<file path="src/rtl/cic_interp.sv">
// CIC interpolator: comb cascade at the input rate, zero-stuffed integrator cascade
// at the output rate, with valid/ready handshakes on both sides.
module cic_interp #(
   parameter int WIDTH  = 16,
   parameter int RATE   = 8,
   parameter int STAGES = 3
) (
   input  logic                    i_clock,
   input  logic                    i_reset,
   input  logic signed [WIDTH-1:0] i_in_data,
   input  logic                    i_in_valid,
   output logic                    o_in_ready,
   output logic signed [WIDTH-1:0] o_out_data,
   output logic                    o_out_valid,
   input  logic                    i_out_ready
);

   localparam int LOG2R = $clog2(RATE);
   localparam int ACC_W = WIDTH + STAGES * LOG2R;
   localparam int SH    = (STAGES - 1) * LOG2R;
   localparam int CNT_W = LOG2R + 1;

   logic signed [ACC_W-1:0] combDly_q [STAGES];
   logic signed [ACC_W-1:0] integ_q   [STAGES];
   logic signed [ACC_W-1:0] hold_q;
   logic        [CNT_W-1:0] cnt_q;
   logic signed [WIDTH-1:0] outData_q;
   logic                    outValid_q;

   logic signed [ACC_W-1:0] combVal   [STAGES+1];
   logic signed [ACC_W-1:0] integ_d   [STAGES];
   logic signed [ACC_W-1:0] upVal;
   logic                    stepEn;
   logic                    inXfer;

   // Comb cascade runs on the live input; integrators chain through their own next values.
   always_comb begin
      combVal[0] = {{(ACC_W-WIDTH){i_in_data[WIDTH-1]}}, i_in_data};
      for (int s = 1; s <= STAGES; s++) begin
         combVal[s] = combVal[s-1] - combDly_q[s-1];
      end
      stepEn = (cnt_q != '0) && (!outValid_q || i_out_ready);
      upVal  = (cnt_q == CNT_W'(RATE)) ? hold_q : '0;
      integ_d[0] = integ_q[0] + upVal;
      for (int s = 1; s < STAGES; s++) begin
         integ_d[s] = integ_q[s] + integ_d[s-1];
      end
      o_in_ready = !i_reset && ((cnt_q == '0) || ((cnt_q == CNT_W'(1)) && stepEn));
      inXfer     = i_in_valid && o_in_ready;
   end

   // A new input reloads the phase counter in the same cycle the last step retires.
   always_ff @(posedge i_clock) begin
      if (i_reset) begin
         for (int s = 0; s < STAGES; s++) begin
            combDly_q[s] <= '0;
            integ_q[s]   <= '0;
         end
         hold_q     <= '0;
         cnt_q      <= '0;
         outData_q  <= '0;
         outValid_q <= 1'b0;
      end else begin
         if (inXfer) begin
            for (int s = 0; s < STAGES; s++) begin
               combDly_q[s] <= combVal[s];
            end
            hold_q <= combVal[STAGES];
            cnt_q  <= CNT_W'(RATE);
         end else if (stepEn) begin
            cnt_q <= cnt_q - CNT_W'(1);
         end
         if (stepEn) begin
            for (int s = 0; s < STAGES; s++) begin
               integ_q[s] <= integ_d[s];
            end
            outData_q  <= integ_d[STAGES-1][SH+WIDTH-1:SH];
            outValid_q <= 1'b1;
         end else if (outValid_q && i_out_ready) begin
            outValid_q <= 1'b0;
         end
      end
   end

   assign o_out_data  = outData_q;
   assign o_out_valid = outValid_q;

endmodule

</file>
<file path="config.mk">
export PLATFORM = ihp-sg13g2
export DESIGN_NAME = cic_interp
export DESIGN_NICKNAME = d
export VERILOG_FILES = /design/src/rtl/cic_interp.sv
export SDC_FILE = /design/constraint.sdc
export NUM_CORES = 1
export LEC_CHECK = 0
export BUFFER_PORTS_ARGS = -buffer_cell sg13g2_buf_1
export CORE_MARGIN = 24
export CORE_UTILIZATION = 55
export CTS_CLUSTER_DIAMETER = 60
export DETAILED_ROUTE_END_ITERATION = 8
export GPL_ROUTABILITY_DRIVEN = 0
export PLACE_DENSITY_LB_ADDON = 0.05
export SLEW_MARGIN = 20
export SYNTH_ARGS = -nofsm -noshare
export SYNTH_HDL_FRONTEND = slang
export SYNTH_SLANG_ARGS = --single-unit
</file>
<file path="constraint.sdc">
create_clock -name i_clock -period 4.79 [get_ports i_clock]
set_clock_uncertainty 0.2 [all_clocks]
set_input_delay 0.7185 -clock i_clock [delete_from_list [all_inputs] [get_ports i_clock]]
set_output_delay 0.7185 -clock i_clock [all_outputs]
set_load 0.01 [all_outputs]
</file>
* Word-level counts from Yosys, hierarchy flattened
Memory sizes are Yosys's and may differ from the RTL's. Cells that the tools add are included.
Storage, ports and cells: latch bits 0, memory bits (read-only) 0, word-level logic and storage cells 55, memory bits (writable) 150, input bits 20, memories 2, output and inout port bits 18, register bits 46
Memories:
- combDly_q | depth 3, bits a word 25, rd ports 3, clocked after Yosys merged registers in 0, wr ports 3, RTL line 23 | logic signed [ACC_W-1:0] combDly_q [STAGES];
- integ_q | depth 3, bits a word 25, rd ports 3, clocked after Yosys merged registers in 0, wr ports 3, RTL line 24 | logic signed [ACC_W-1:0] integ_q [STAGES];
Operators by class: eq/ne operators 2, shift operators 0, add/subtract/negate cells 7, div/mod/pow operators 0, multipliers 0, reduce and logical (&&, ||, !) cells 14, multiplexer cells 19, bitwise logic cells 6, magnitude comparators 0
Operator list (count):
- 2-to-1 mux 25 bit | 7
- adder 25 bit | 3
- subtractor 25 bit | 2
- subtractor 16 x 25 -> 25 bit | 1
- 2-to-1 mux 1 bit | 10
- 2-to-1 mux 4 bit | 2
- OR 1 bit | 6
- logical AND 1 bit | 5
- == test 4 x 1 -> 1 bit, second input constant | 1
- == test 4 bit, second input constant | 1
- zero test 4 bit | 1
- nonzero test 2 bit | 2
- nonzero test 4 bit | 1
- subtractor 4 x 1 -> 4 bit, second input constant | 1
- zero test 1 bit | 2
- logical OR 1 bit | 2
- OR reduction 2 bit | 1

* Depth between registers and ports, before layout
Gate-level depths: netlist (run 1).
word-level depth 11, gate-level depth with buffers 34, mapped depth without buffers 22

* Worst setup path before layout (run 1)
Ideal clock, no wire load.
kind input-to-reg, from input port i_in_data[0], to register hold_q[18], data arrival time 3925 ps, slack 537 ps, path buffers 9, library setup time 128 ps, data required time 4462 ps, cell stages on the path 31, path through buf_4 nand2b_1 buf_4 a21oi_2 a22oi_1 buf_1 nand4_1 nand3_1 buf_2 a221oi_1 buf_2 o21ai_1 buf_2 a221oi_1 nor4_1 xnor2_1 buf_2 xnor2_1 and4_1 a221oi_1 nand4_1 buf_2 o21ai_1 nor3_1 nor3_2 a21oi_1 o21ai_1 buf_4 mux2_1 xnor2_1 o21ai_1
On the way: cells in the longest elaborated chain, start to end 3
RTL lines:
- start: declaration | RTL line 10 | input logic signed [WIDTH-1:0] i_in_data,
- subtractor 16 x 25 -> 25 bit | RTL line 40 | combVal[s] = combVal[s-1] - combDly_q[s-1];
- subtractor 25 bit (2 in a row) | RTL line 40
- end signal: assignment | RTL line 68 | hold_q <= combVal[STAGES];
- end: declaration | RTL line 25 | logic signed [ACC_W-1:0] hold_q;
No other way between the ends. A chain may end at the register's enable or synchronous reset.

* Worst setup path after layout (run 1)
from register hold_q[0], to register outData_q[14] (netlist: o_out_data[14])
On the way: cells in the longest elaborated chain, start to end 4
RTL lines:
- 2-to-1 mux 25 bit | RTL line 43 | upVal = (cnt_q == CNT_W'(RATE)) ? hold_q : '0;
- adder 25 bit | RTL line 44 | integ_d[0] = integ_q[0] + upVal;
- adder 25 bit (2 in a row) | RTL line 46 | integ_d[s] = integ_q[s] + integ_d[s-1];
- end signal: assignment | RTL line 77 | outData_q <= integ_d[STAGES-1][SH+WIDTH-1:SH];
- end: declaration | RTL line 27 | logic signed [WIDTH-1:0] outData_q;
No other way between the ends.

==> results of run 1 <==
==> Yosys cell counts <==
cell type | count | area share, %
inv_2 | 1 | 0.028
a21oi_2 | 5 | 0.28
and4_1 | 14 | 0.79
buf_8 | 9 | 0.82
nand4_1 | 31 | 1.3
inv_1 | 71 | 1.5
nor4_2 | 4 | 0.34
buf_16 | 2 | 0.35
and3_1 | 17 | 0.84
nor4_1 | 9 | 0.38
buf_2 | 45 | 1.6
nand3b_1 | 51 | 2.5
nand3_1 | 51 | 1.8
a221oi_1 | 39 | 2.2
or3_1 | 12 | 0.59
nor3_1 | 64 | 2.3
nor2b_1 | 28 | 0.98
or4_1 | 3 | 0.17
a21oi_1 | 105 | 3.7
nor3_2 | 3 | 0.19
and2_1 | 43 | 1.5
buf_1 | 172 | 4.8
nand2_1 | 153 | 4.3
nor2_2 | 9 | 0.38
dfrbpq_1 | 164 | 31
nand2_2 | 1 | 0.042
buf_4 | 36 | 2.0
a22oi_1 | 27 | 1.1
mux2_1 | 13 | 0.91
o21ai_1 | 179 | 6.3
xnor2_1 | 163 | 9.2
xor2_1 | 56 | 3.2
tiehi | 1 | 0.028
a21o_2 | 4 | 0.23
nand2b_1 | 49 | 1.7
a21o_1 | 84 | 4.1
nor2_1 | 190 | 5.3
or2_1 | 30 | 1.1
==> sequential cells by signal, summed over array words and instances (netlist names) <==
signal       flops
integ_q         66
combDly_q       55
hold_q          22
o_out_data      16
cnt_q            4
o_out_valid      1
==> critical path: cells and delay by family, from the launching register on <==
family,cells,cell delay (ns)
AO/OA/AOI/OAI,17,2.47
XOR/XNOR,1,0.17
buffers and inverters,3,0.38
flip-flops,1,0.24
AND/OR/NAND/NOR,4,0.91
==> area by class of cell <==
| class | instances | area (sq um) |
|---|---|---|
| Multi-Input combinational cell | 1437 | 14900 |
| Inverter | 72 | 394 |
| Clock inverter | 4 | 21.8 |
| Tie cell | 164 | 1190 |
| Clock buffer | 49 | 1500 |
| Sequential cell | 164 | 8040 |
| Fill cell | 2600 | 18500 |
| Timing Repair Buffer | 165 | 1250 |
==> power groups by stage <==
stage	clock network, W	registers (W)	logic, W
2_1_floorplan	0	0.00247	0.00234
3_3_place_gp	0	0.00263	0.00240
3_5_place_dp	0	0.00265	0.00246
4_1_cts	0.00150	0.00263	0.00247
5_1_grt	0.00156	0.00267	0.00280
6_report	0.00147	0.00263	0.00248
==> final timing paths <==
| check | start | end | slack (ns) | cells after the start |
|---|---|---|---|---|
| setup / recovery | hold_q[0] | o_out_data[14] | 0.30 | 25 |
| hold / removal | o_out_data[5] | o_out_data[5] | 0.08 | 2 |
| setup reg to reg | hold_q[0] | o_out_data[14] | 0.30 | 25 |
| hold reg to reg | o_out_data[5] | o_out_data[5] | 0.08 | 2 |
==> routing by layer <==
layer | GRT usage (%) | up-vias
Metal1 | - | 6632
Metal2 | 18.5 | 5270
Metal3 | 13.0 | 184
Metal4 | 0.0371 | 0
Metal5 | 0 | -
==> kinds of logic after synthesis <==
| kind of cell | share of synthesized area, % |
|---|---|
| multiplexers | 0.914 |
| other | 0.0281 |
| AND/OR/NAND/NOR | 26.5 |
| flip-flops | 31.1 |
| buffers and inverters | 11.1 |
| AO/OA/AOI/OAI | 18.0 |
| XOR/XNOR | 12.3 |
==> stage by stage <==
step | hold WS (ns) | total power (W) | TNS (ns) | utilization, % | instances
2_1_floorplan | 0.0624 | 0.00481 | 0 | - | 2101
3_3_place_gp | 0.0717 | 0.00504 | 0 | 55.6 | 1973
6_report | 0.0792 | 0.00658 | 0 | 59.6 | 2055
5_1_grt | 0.0980 | 0.00704 | -0.194 | 59.6 | 2055
3_5_place_dp | 0.0766 | 0.00510 | -0.207 | 55.6 | 1973
4_1_cts | 0.0841 | 0.00659 | 0 | 59.1 | 2031
==> repair_timing <==
action | CTS | global route
setup endpoints to repair | 2 | 16
pin swaps | 3 | 15
gates resized for setup | 0 | 7
setup buffers | 5 | 24
gates cloned | 0 | 0
==> run_summary.xml, run 1 <==
<?xml version="1.0" encoding="UTF-8"?>
<metrics>
  <group name="cells_and_area">
    <metric name="drive_above_1_share" unit="%">4.67</metric>
    <metric name="total_number_of_nets_in_the_final_design" unit="">2073</metric>
    <metric name="antenna-diode-count" unit="">0</metric>
    <metric name="stdcell_area" unit="sq um">27300</metric>
    <metric name="layout.cells.most_common_list" unit="">nor2_1, o21ai_1, tiehi</metric>
    <metric name="final_common_cell" unit="">nor2_1</metric>
    <metric name="syn_to_final_growth" unit="%">5.77</metric>
  </group>
  <group name="power_and_ir_drop">
    <metric name="power.sequential.fraction" unit="%">39.9</metric>
    <metric name="p_sw" unit="W">0.00218</metric>
    <metric name="cell_internal_pwr" unit="W">0.00439</metric>
    <metric name="clock_power_share" unit="%">22.3</metric>
    <metric name="power.combinational.fraction" unit="%">37.7</metric>
    <metric name="power_density_normalized_to_cell_area" unit="nW/um^2">241</metric>
    <metric name="cellLeakagePower" unit="nW">1270</metric>
    <metric name="ir_worst_vdd" unit="uV">6030</metric>
    <metric name="power.share.switching" unit="%">33.2</metric>
  </group>
  <group name="sta">
    <metric name="report.final.setup_viol" unit="">0</metric>
    <metric name="fanout_violations" unit="">1</metric>
    <metric name="rsz0062_at_grt" unit="">true</metric>
    <metric name="finalHoldViolations" unit="">0</metric>
    <metric name="worst_slack_setup_final" unit="ns">0.303</metric>
    <metric name="max_freq" unit="MHz">223</metric>
    <metric name="clock_period_minus_worst_slack" unit="ns">4.49</metric>
    <metric name="fin_crit_sh" unit="%">93.7</metric>
    <metric name="tightest_slew" unit="ns">0.457</metric>
    <metric name="final_max_slew_viol_count" unit="">0</metric>
    <metric name="max_slew_margin" unit="%">81.8</metric>
  </group>
  <group name="critical_path">
    <metric name="worst_path_most_repeated_cell" unit="">o21ai_1</metric>
    <metric name="worst-path-max-fanout" unit="">7</metric>
    <metric name="cp-end-kind" unit="">flop</metric>
    <metric name="critical_path_arrival" unit="ns">4.53</metric>
    <metric name="critical_path.slowest_cell" unit="">nor4_1</metric>
    <metric name="critical_path_source_type" unit="">flop</metric>
    <metric name="path_class" unit="">flop to flop</metric>
    <metric name="critical_path.max_stage_delay" unit="ns">0.30</metric>
    <metric name="worst_ep_required_time" unit="ns">4.83</metric>
  </group>
  <group name="synth">
    <metric name="yosys_register_bits" unit="">164</metric>
    <metric name="post_synthesis_cell_count" unit="">1938</metric>
    <metric name="yosys.cell_types.count" unit="">38</metric>
    <metric name="synth.avg_cell_area" unit="sq um">13.3</metric>
    <metric name="number_of_warnings_issued_by_yosys" unit="">1</metric>
    <metric name="ys_seq_area_share" unit="%">31.1</metric>
    <metric name="syn-cell-area" unit="sq um">25800</metric>
  </group>
  <group name="clock_tree">
    <metric name="insertion_delay" unit="ns">0.37</metric>
    <metric name="cts_max_path_buffers" unit="">3</metric>
    <metric name="clkSlewWorstSetupHoldPaths" unit="ns">0.03</metric>
    <metric name="cts_num_sinks" unit="">164</metric>
    <metric name="cts-buffers-inserted" unit="">49</metric>
    <metric name="htreeDepth" unit="">5</metric>
    <metric name="cts_tree" unit="">done</metric>
    <metric name="ctsHoldBuffers" unit="">0</metric>
    <metric name="cell_at_the_root_of_the_clock_tree" unit="">buf_8</metric>
  </group>
  <group name="global_route">
    <metric name="grt_antenna_before_repair" unit="">0</metric>
    <metric name="global_route_congestion_overflow_total" unit="">0</metric>
    <metric name="grt_pass1_wl" unit="um">69000</metric>
    <metric name="grt_max_degree" unit="">17</metric>
    <metric name="grt_usage" unit="%">7.75</metric>
    <metric name="vias_in_the_first_global_route" unit="">12100</metric>
  </group>
  <group name="status">
    <metric name="result_of_the_run" unit="">complete, but fails checks</metric>
    <metric name="violations" unit="">max-fanout violations</metric>
  </group>
  <group name="placement">
    <metric name="pre_cts_ws" unit="ns">-0.0592</metric>
    <metric name="port-buffer-count" unit="">37</metric>
    <metric name="detailed_place_hpwl" unit="um">31300</metric>
    <metric name="dpl_cell_area" unit="sq um">25500</metric>
  </group>
  <group name="die">
    <metric name="core.rowCount" unit="">56</metric>
    <metric name="die_area" unit="sq um">70000</metric>
    <metric name="die_height" unit="um">265</metric>
    <metric name="starting_density_of_the_core" unit="%">56.3</metric>
    <metric name="chipWidth" unit="um">265</metric>
    <metric name="tap_cells" unit="">0</metric>
    <metric name="floorplan.io_pins" unit="">38</metric>
    <metric name="core_area" unit="sq um">45800</metric>
  </group>
  <group name="drt">
    <metric name="drt-vias-per-instance" unit="">5.88</metric>
    <metric name="detail_route.iter0.violations" unit="">596</metric>
    <metric name="drt_pre_antenna_iters" unit="">4</metric>
    <metric name="detailroute.wirelength.metal3" unit="um">18500</metric>
    <metric name="routed-wl-metal4" unit="um">902</metric>
    <metric name="wire_length_per_cell" unit="um">19.8</metric>
    <metric name="detail-route-antenna-nets" unit="">0</metric>
    <metric name="detail_route.drc_violations" unit="">0</metric>
    <metric name="highest-signal-layer" unit="">Metal4</metric>
    <metric name="routed-via-count" unit="">12100</metric>
    <metric name="routedLengthmetal2" unit="um">21400</metric>
    <metric name="finalWirelength" unit="um">40800</metric>
  </group>
  <group name="flow_run">
    <metric name="maxCapViolCount" unit="">0</metric>
  </group>
  <group name="min_path">
    <metric name="min-delay-path-class" unit="">flop to flop</metric>
  </group>
</metrics>
Power figures use the tool's default switching activity.
==> run 2: changes to the inputs <==
Clock period 4.79 ns to 4 ns, I/O delays scaled along.
==> run 2 against run 1 <==
- the run ends with max-fanout violations, negative setup slack unresolved
- total power grew 28%
- utilization grew 5.5 points
- critical path depth grew 3
- hold slack lost 0.0028 ns
- first-iteration DRC count grew 1.7%
- sequential share of layout area shrank 2.5 points
- final cell count grew 15%
- critical endpoint is now integ_q[0][71]
- largest cell class unchanged
- highest routed layer is now Metal5
==> run_summary.xml, run 2 (synthesis results as in run 1) <==
<?xml version="1.0" encoding="UTF-8"?>
<metrics>
  <group name="critical_path">
    <metric name="worst_ep_required_time" unit="ns">4.06</metric>
    <metric name="worstReg2RegStart" unit="">integ_q[0][1]</metric>
    <metric name="critical_path.slowest_cell" unit="">and4_1</metric>
    <metric name="reg2reg_to" unit="">integ_q[0][71]</metric>
    <metric name="cpLargestDelayFamily" unit="">compound AO/OA/AOI/OAI gates</metric>
    <metric name="cp-end-kind" unit="">flop</metric>
    <metric name="critical_path_arrival" unit="ns">4.17</metric>
    <metric name="critical_path_source_type" unit="">flop</metric>
    <metric name="worst_path_most_repeated_cell" unit="">o21ai_1</metric>
    <metric name="critical_path.max_stage_delay" unit="ns">0.21</metric>
    <metric name="timing.reg2reg.worst_path_depth" unit="">28</metric>
    <metric name="crit_buf_inv" unit="">6</metric>
    <metric name="path_class" unit="">flop to flop</metric>
    <metric name="regToRegSetupSlack" unit="ns">-0.11</metric>
    <metric name="worst-path-max-fanout" unit="">3</metric>
  </group>
  <group name="die">
    <metric name="die_area" unit="sq um">70000</metric>
    <metric name="tap_cells" unit="">0</metric>
    <metric name="core_area" unit="sq um">45800</metric>
    <metric name="core.rowCount" unit="">56</metric>
    <metric name="starting_density_of_the_core" unit="%">56.3</metric>
    <metric name="floorplan.io_pins" unit="">38</metric>
    <metric name="die_height" unit="um">265</metric>
    <metric name="chipWidth" unit="um">265</metric>
  </group>
  <group name="clock_tree">
    <metric name="cell_at_the_root_of_the_clock_tree" unit="">buf_8</metric>
    <metric name="ctsHoldBuffers" unit="">0</metric>
    <metric name="cts_num_sinks" unit="">164</metric>
    <metric name="cts_max_path_buffers" unit="">3</metric>
    <metric name="cts-buffers-inserted" unit="">49</metric>
    <metric name="htreeDepth" unit="">5</metric>
    <metric name="clkSlewWorstSetupHoldPaths" unit="ns">0.03</metric>
    <metric name="cts_tree" unit="">done</metric>
    <metric name="insertion_delay" unit="ns">0.38</metric>
  </group>
  <group name="min_path">
    <metric name="hp-start" unit="">o_out_data[5]</metric>
    <metric name="holdPathStages" unit="">2</metric>
    <metric name="worst_hold_path.endpoint" unit="">o_out_data[5]</metric>
    <metric name="min-delay-path-class" unit="">flop to flop</metric>
  </group>
  <group name="cells_and_area">
    <metric name="syn_to_final_growth" unit="%">15.5</metric>
    <metric name="largest_reg_flops" unit="">66</metric>
    <metric name="antenna-diode-count" unit="">0</metric>
    <metric name="finish.utilization" unit="%">65.0</metric>
    <metric name="drive_above_1_share" unit="%">7.22</metric>
    <metric name="layout.cells.most_common_list" unit="">buf_1, nor2_1, o21ai_1</metric>
    <metric name="largestRegisters" unit="">integ_q x66, combDly_q x55, hold_q x22</metric>
    <metric name="final_common_cell" unit="">buf_1</metric>
    <metric name="fin_cells" unit="">2353</metric>
    <metric name="registers.top_by_ff_count" unit="">integ_q</metric>
    <metric name="total_number_of_nets_in_the_final_design" unit="">2371</metric>
  </group>
  <group name="global_route">
    <metric name="grt_pass1_wl" unit="um">73400</metric>
    <metric name="grt_antenna_before_repair" unit="">0</metric>
    <metric name="global_route_congestion_overflow_total" unit="">0</metric>
    <metric name="grt_max_degree" unit="">17</metric>
    <metric name="grt_usage" unit="%">8.26</metric>
    <metric name="vias_in_the_first_global_route" unit="">13200</metric>
  </group>
  <group name="power_and_ir_drop">
    <metric name="power_density_normalized_to_cell_area" unit="nW/um^2">283</metric>
    <metric name="ir_worst_vdd" unit="uV">6340</metric>
    <metric name="cellLeakagePower" unit="nW">1150</metric>
  </group>
  <group name="placement">
    <metric name="post-place-cells" unit="">2226</metric>
    <metric name="detailed_place_hpwl" unit="um">33400</metric>
    <metric name="port-buffer-count" unit="">37</metric>
  </group>
  <group name="sta">
    <metric name="max_slew_margin" unit="%">84.0</metric>
    <metric name="clock_period_minus_worst_slack" unit="ns">4.11</metric>
    <metric name="fanout_violations" unit="">1</metric>
    <metric name="max_freq" unit="MHz">243</metric>
    <metric name="report.final.setup_viol" unit="">7</metric>
    <metric name="worst_slack_setup_final" unit="ns">-0.109</metric>
    <metric name="finalHoldViolations" unit="">0</metric>
    <metric name="rsz0062_at_grt" unit="">true</metric>
    <metric name="final_max_slew_viol_count" unit="">0</metric>
    <metric name="fin_crit_sh" unit="%">103</metric>
    <metric name="finalHoldWorstSlack" unit="ns">0.0764</metric>
    <metric name="tightest_slew" unit="ns">0.402</metric>
  </group>
  <group name="drt">
    <metric name="drt_pre_antenna_iters" unit="">7</metric>
    <metric name="detail_route.drc_violations" unit="">0</metric>
    <metric name="detail-route-antenna-nets" unit="">0</metric>
    <metric name="wire_length_per_cell" unit="um">18.8</metric>
    <metric name="drt-vias-per-instance" unit="">5.63</metric>
    <metric name="routed-via-count" unit="">13300</metric>
    <metric name="detail_route.iter0.violations" unit="">606</metric>
    <metric name="finalWirelength" unit="um">44100</metric>
  </group>
  <group name="status">
    <metric name="result_of_the_run" unit="">complete, but fails checks</metric>
    <metric name="violations" unit="">max-fanout violations, negative setup slack</metric>
  </group>
  <group name="flow_run">
    <metric name="maxCapViolCount" unit="">0</metric>
  </group>
</metrics>
==> run 2: cell types whose count changed in the layout (fill, tap and decap cells not counted), sizes merged <==
cell / delta
buf: +298
==> run 2: per-layer routing <==
metal | wire length [um] | global-route usage, % | up-vias
Metal5 | 21 | 0 | -
Metal4 | 1300 | 0.0742 | 2
Metal3 | 19600 | 13.6 | 243
Metal2 | 23200 | 20.0 | 5775
Metal1 | - | - | 7231
==> run 2: tightest hold or removal path, delay by kind of cell, from the launching register on <==
family / cells / cell delay [ns]
flip-flops: 1 / 0.17
AO/OA/AOI/OAI: 1 / 0.04
AND/OR/NAND/NOR: 1 / 0.03
==> run 2: power breakdown <==
part	switching [W]	internal (W)
combinational	0.00194	0.00159
sequential	0.000293	0.00284
clock	0.000576	0.00119
==> run 2: metrics by stage <==
stage | cell area (sq um) | power, W | worst slack [ns] | TNS [ns]
global route | 29800 | 0.00902 | -0.442 | -4.20
CTS | 29300 | 0.00835 | 0.00309 | 0
floorplan | 27000 | 0.00576 | -0.0778 | -0.217
detailed placement | 27400 | 0.00649 | -0.158 | -1.04
global placement | 27400 | 0.00640 | -0.0929 | -0.362
finish | 29800 | 0.00844 | -0.109 | -0.521
==> run 2: worst max path at each step <==
stage,slack (ns),depth (start not counted),from,to
floorplan,-0.08,34,integ_q[0][0],integ_q[0][70]
global placement,-0.09,25,i_in_data[0],hold_q[20]
detailed placement,-0.16,25,i_in_data[1],hold_q[21]
CTS,0.003,28,cnt_q[3],integ_q[0][70]
global route,-0.44,28,integ_q[0][1],integ_q[0][71]
finish,-0.11,28,integ_q[0][1],integ_q[0][71]
==> run 2: timing repair <==
| action | in CTS | in global routing |
|---|---|---|
| cloned | 0 | 0 |
| pin swaps | 40 | 102 |
| resized for setup | 15 | 53 |
| endpoints found under the setup margin | 6 | 18 |
| setup buffers | 32 | 51 |
==> run 2: cell type report <==
| cell class | instances | area [sq um] |
|---|---|---|
| fillers | 2443 | 16000 |
| multi-input cells | 1437 | 15100 |
| clock buffers | 49 | 1500 |
| clock inverters | 4 | 21.8 |
| inverters | 72 | 396 |
| repair buffers | 463 | 3590 |
| tie cells | 164 | 1190 |
| flip-flops and latches | 164 | 8050 |
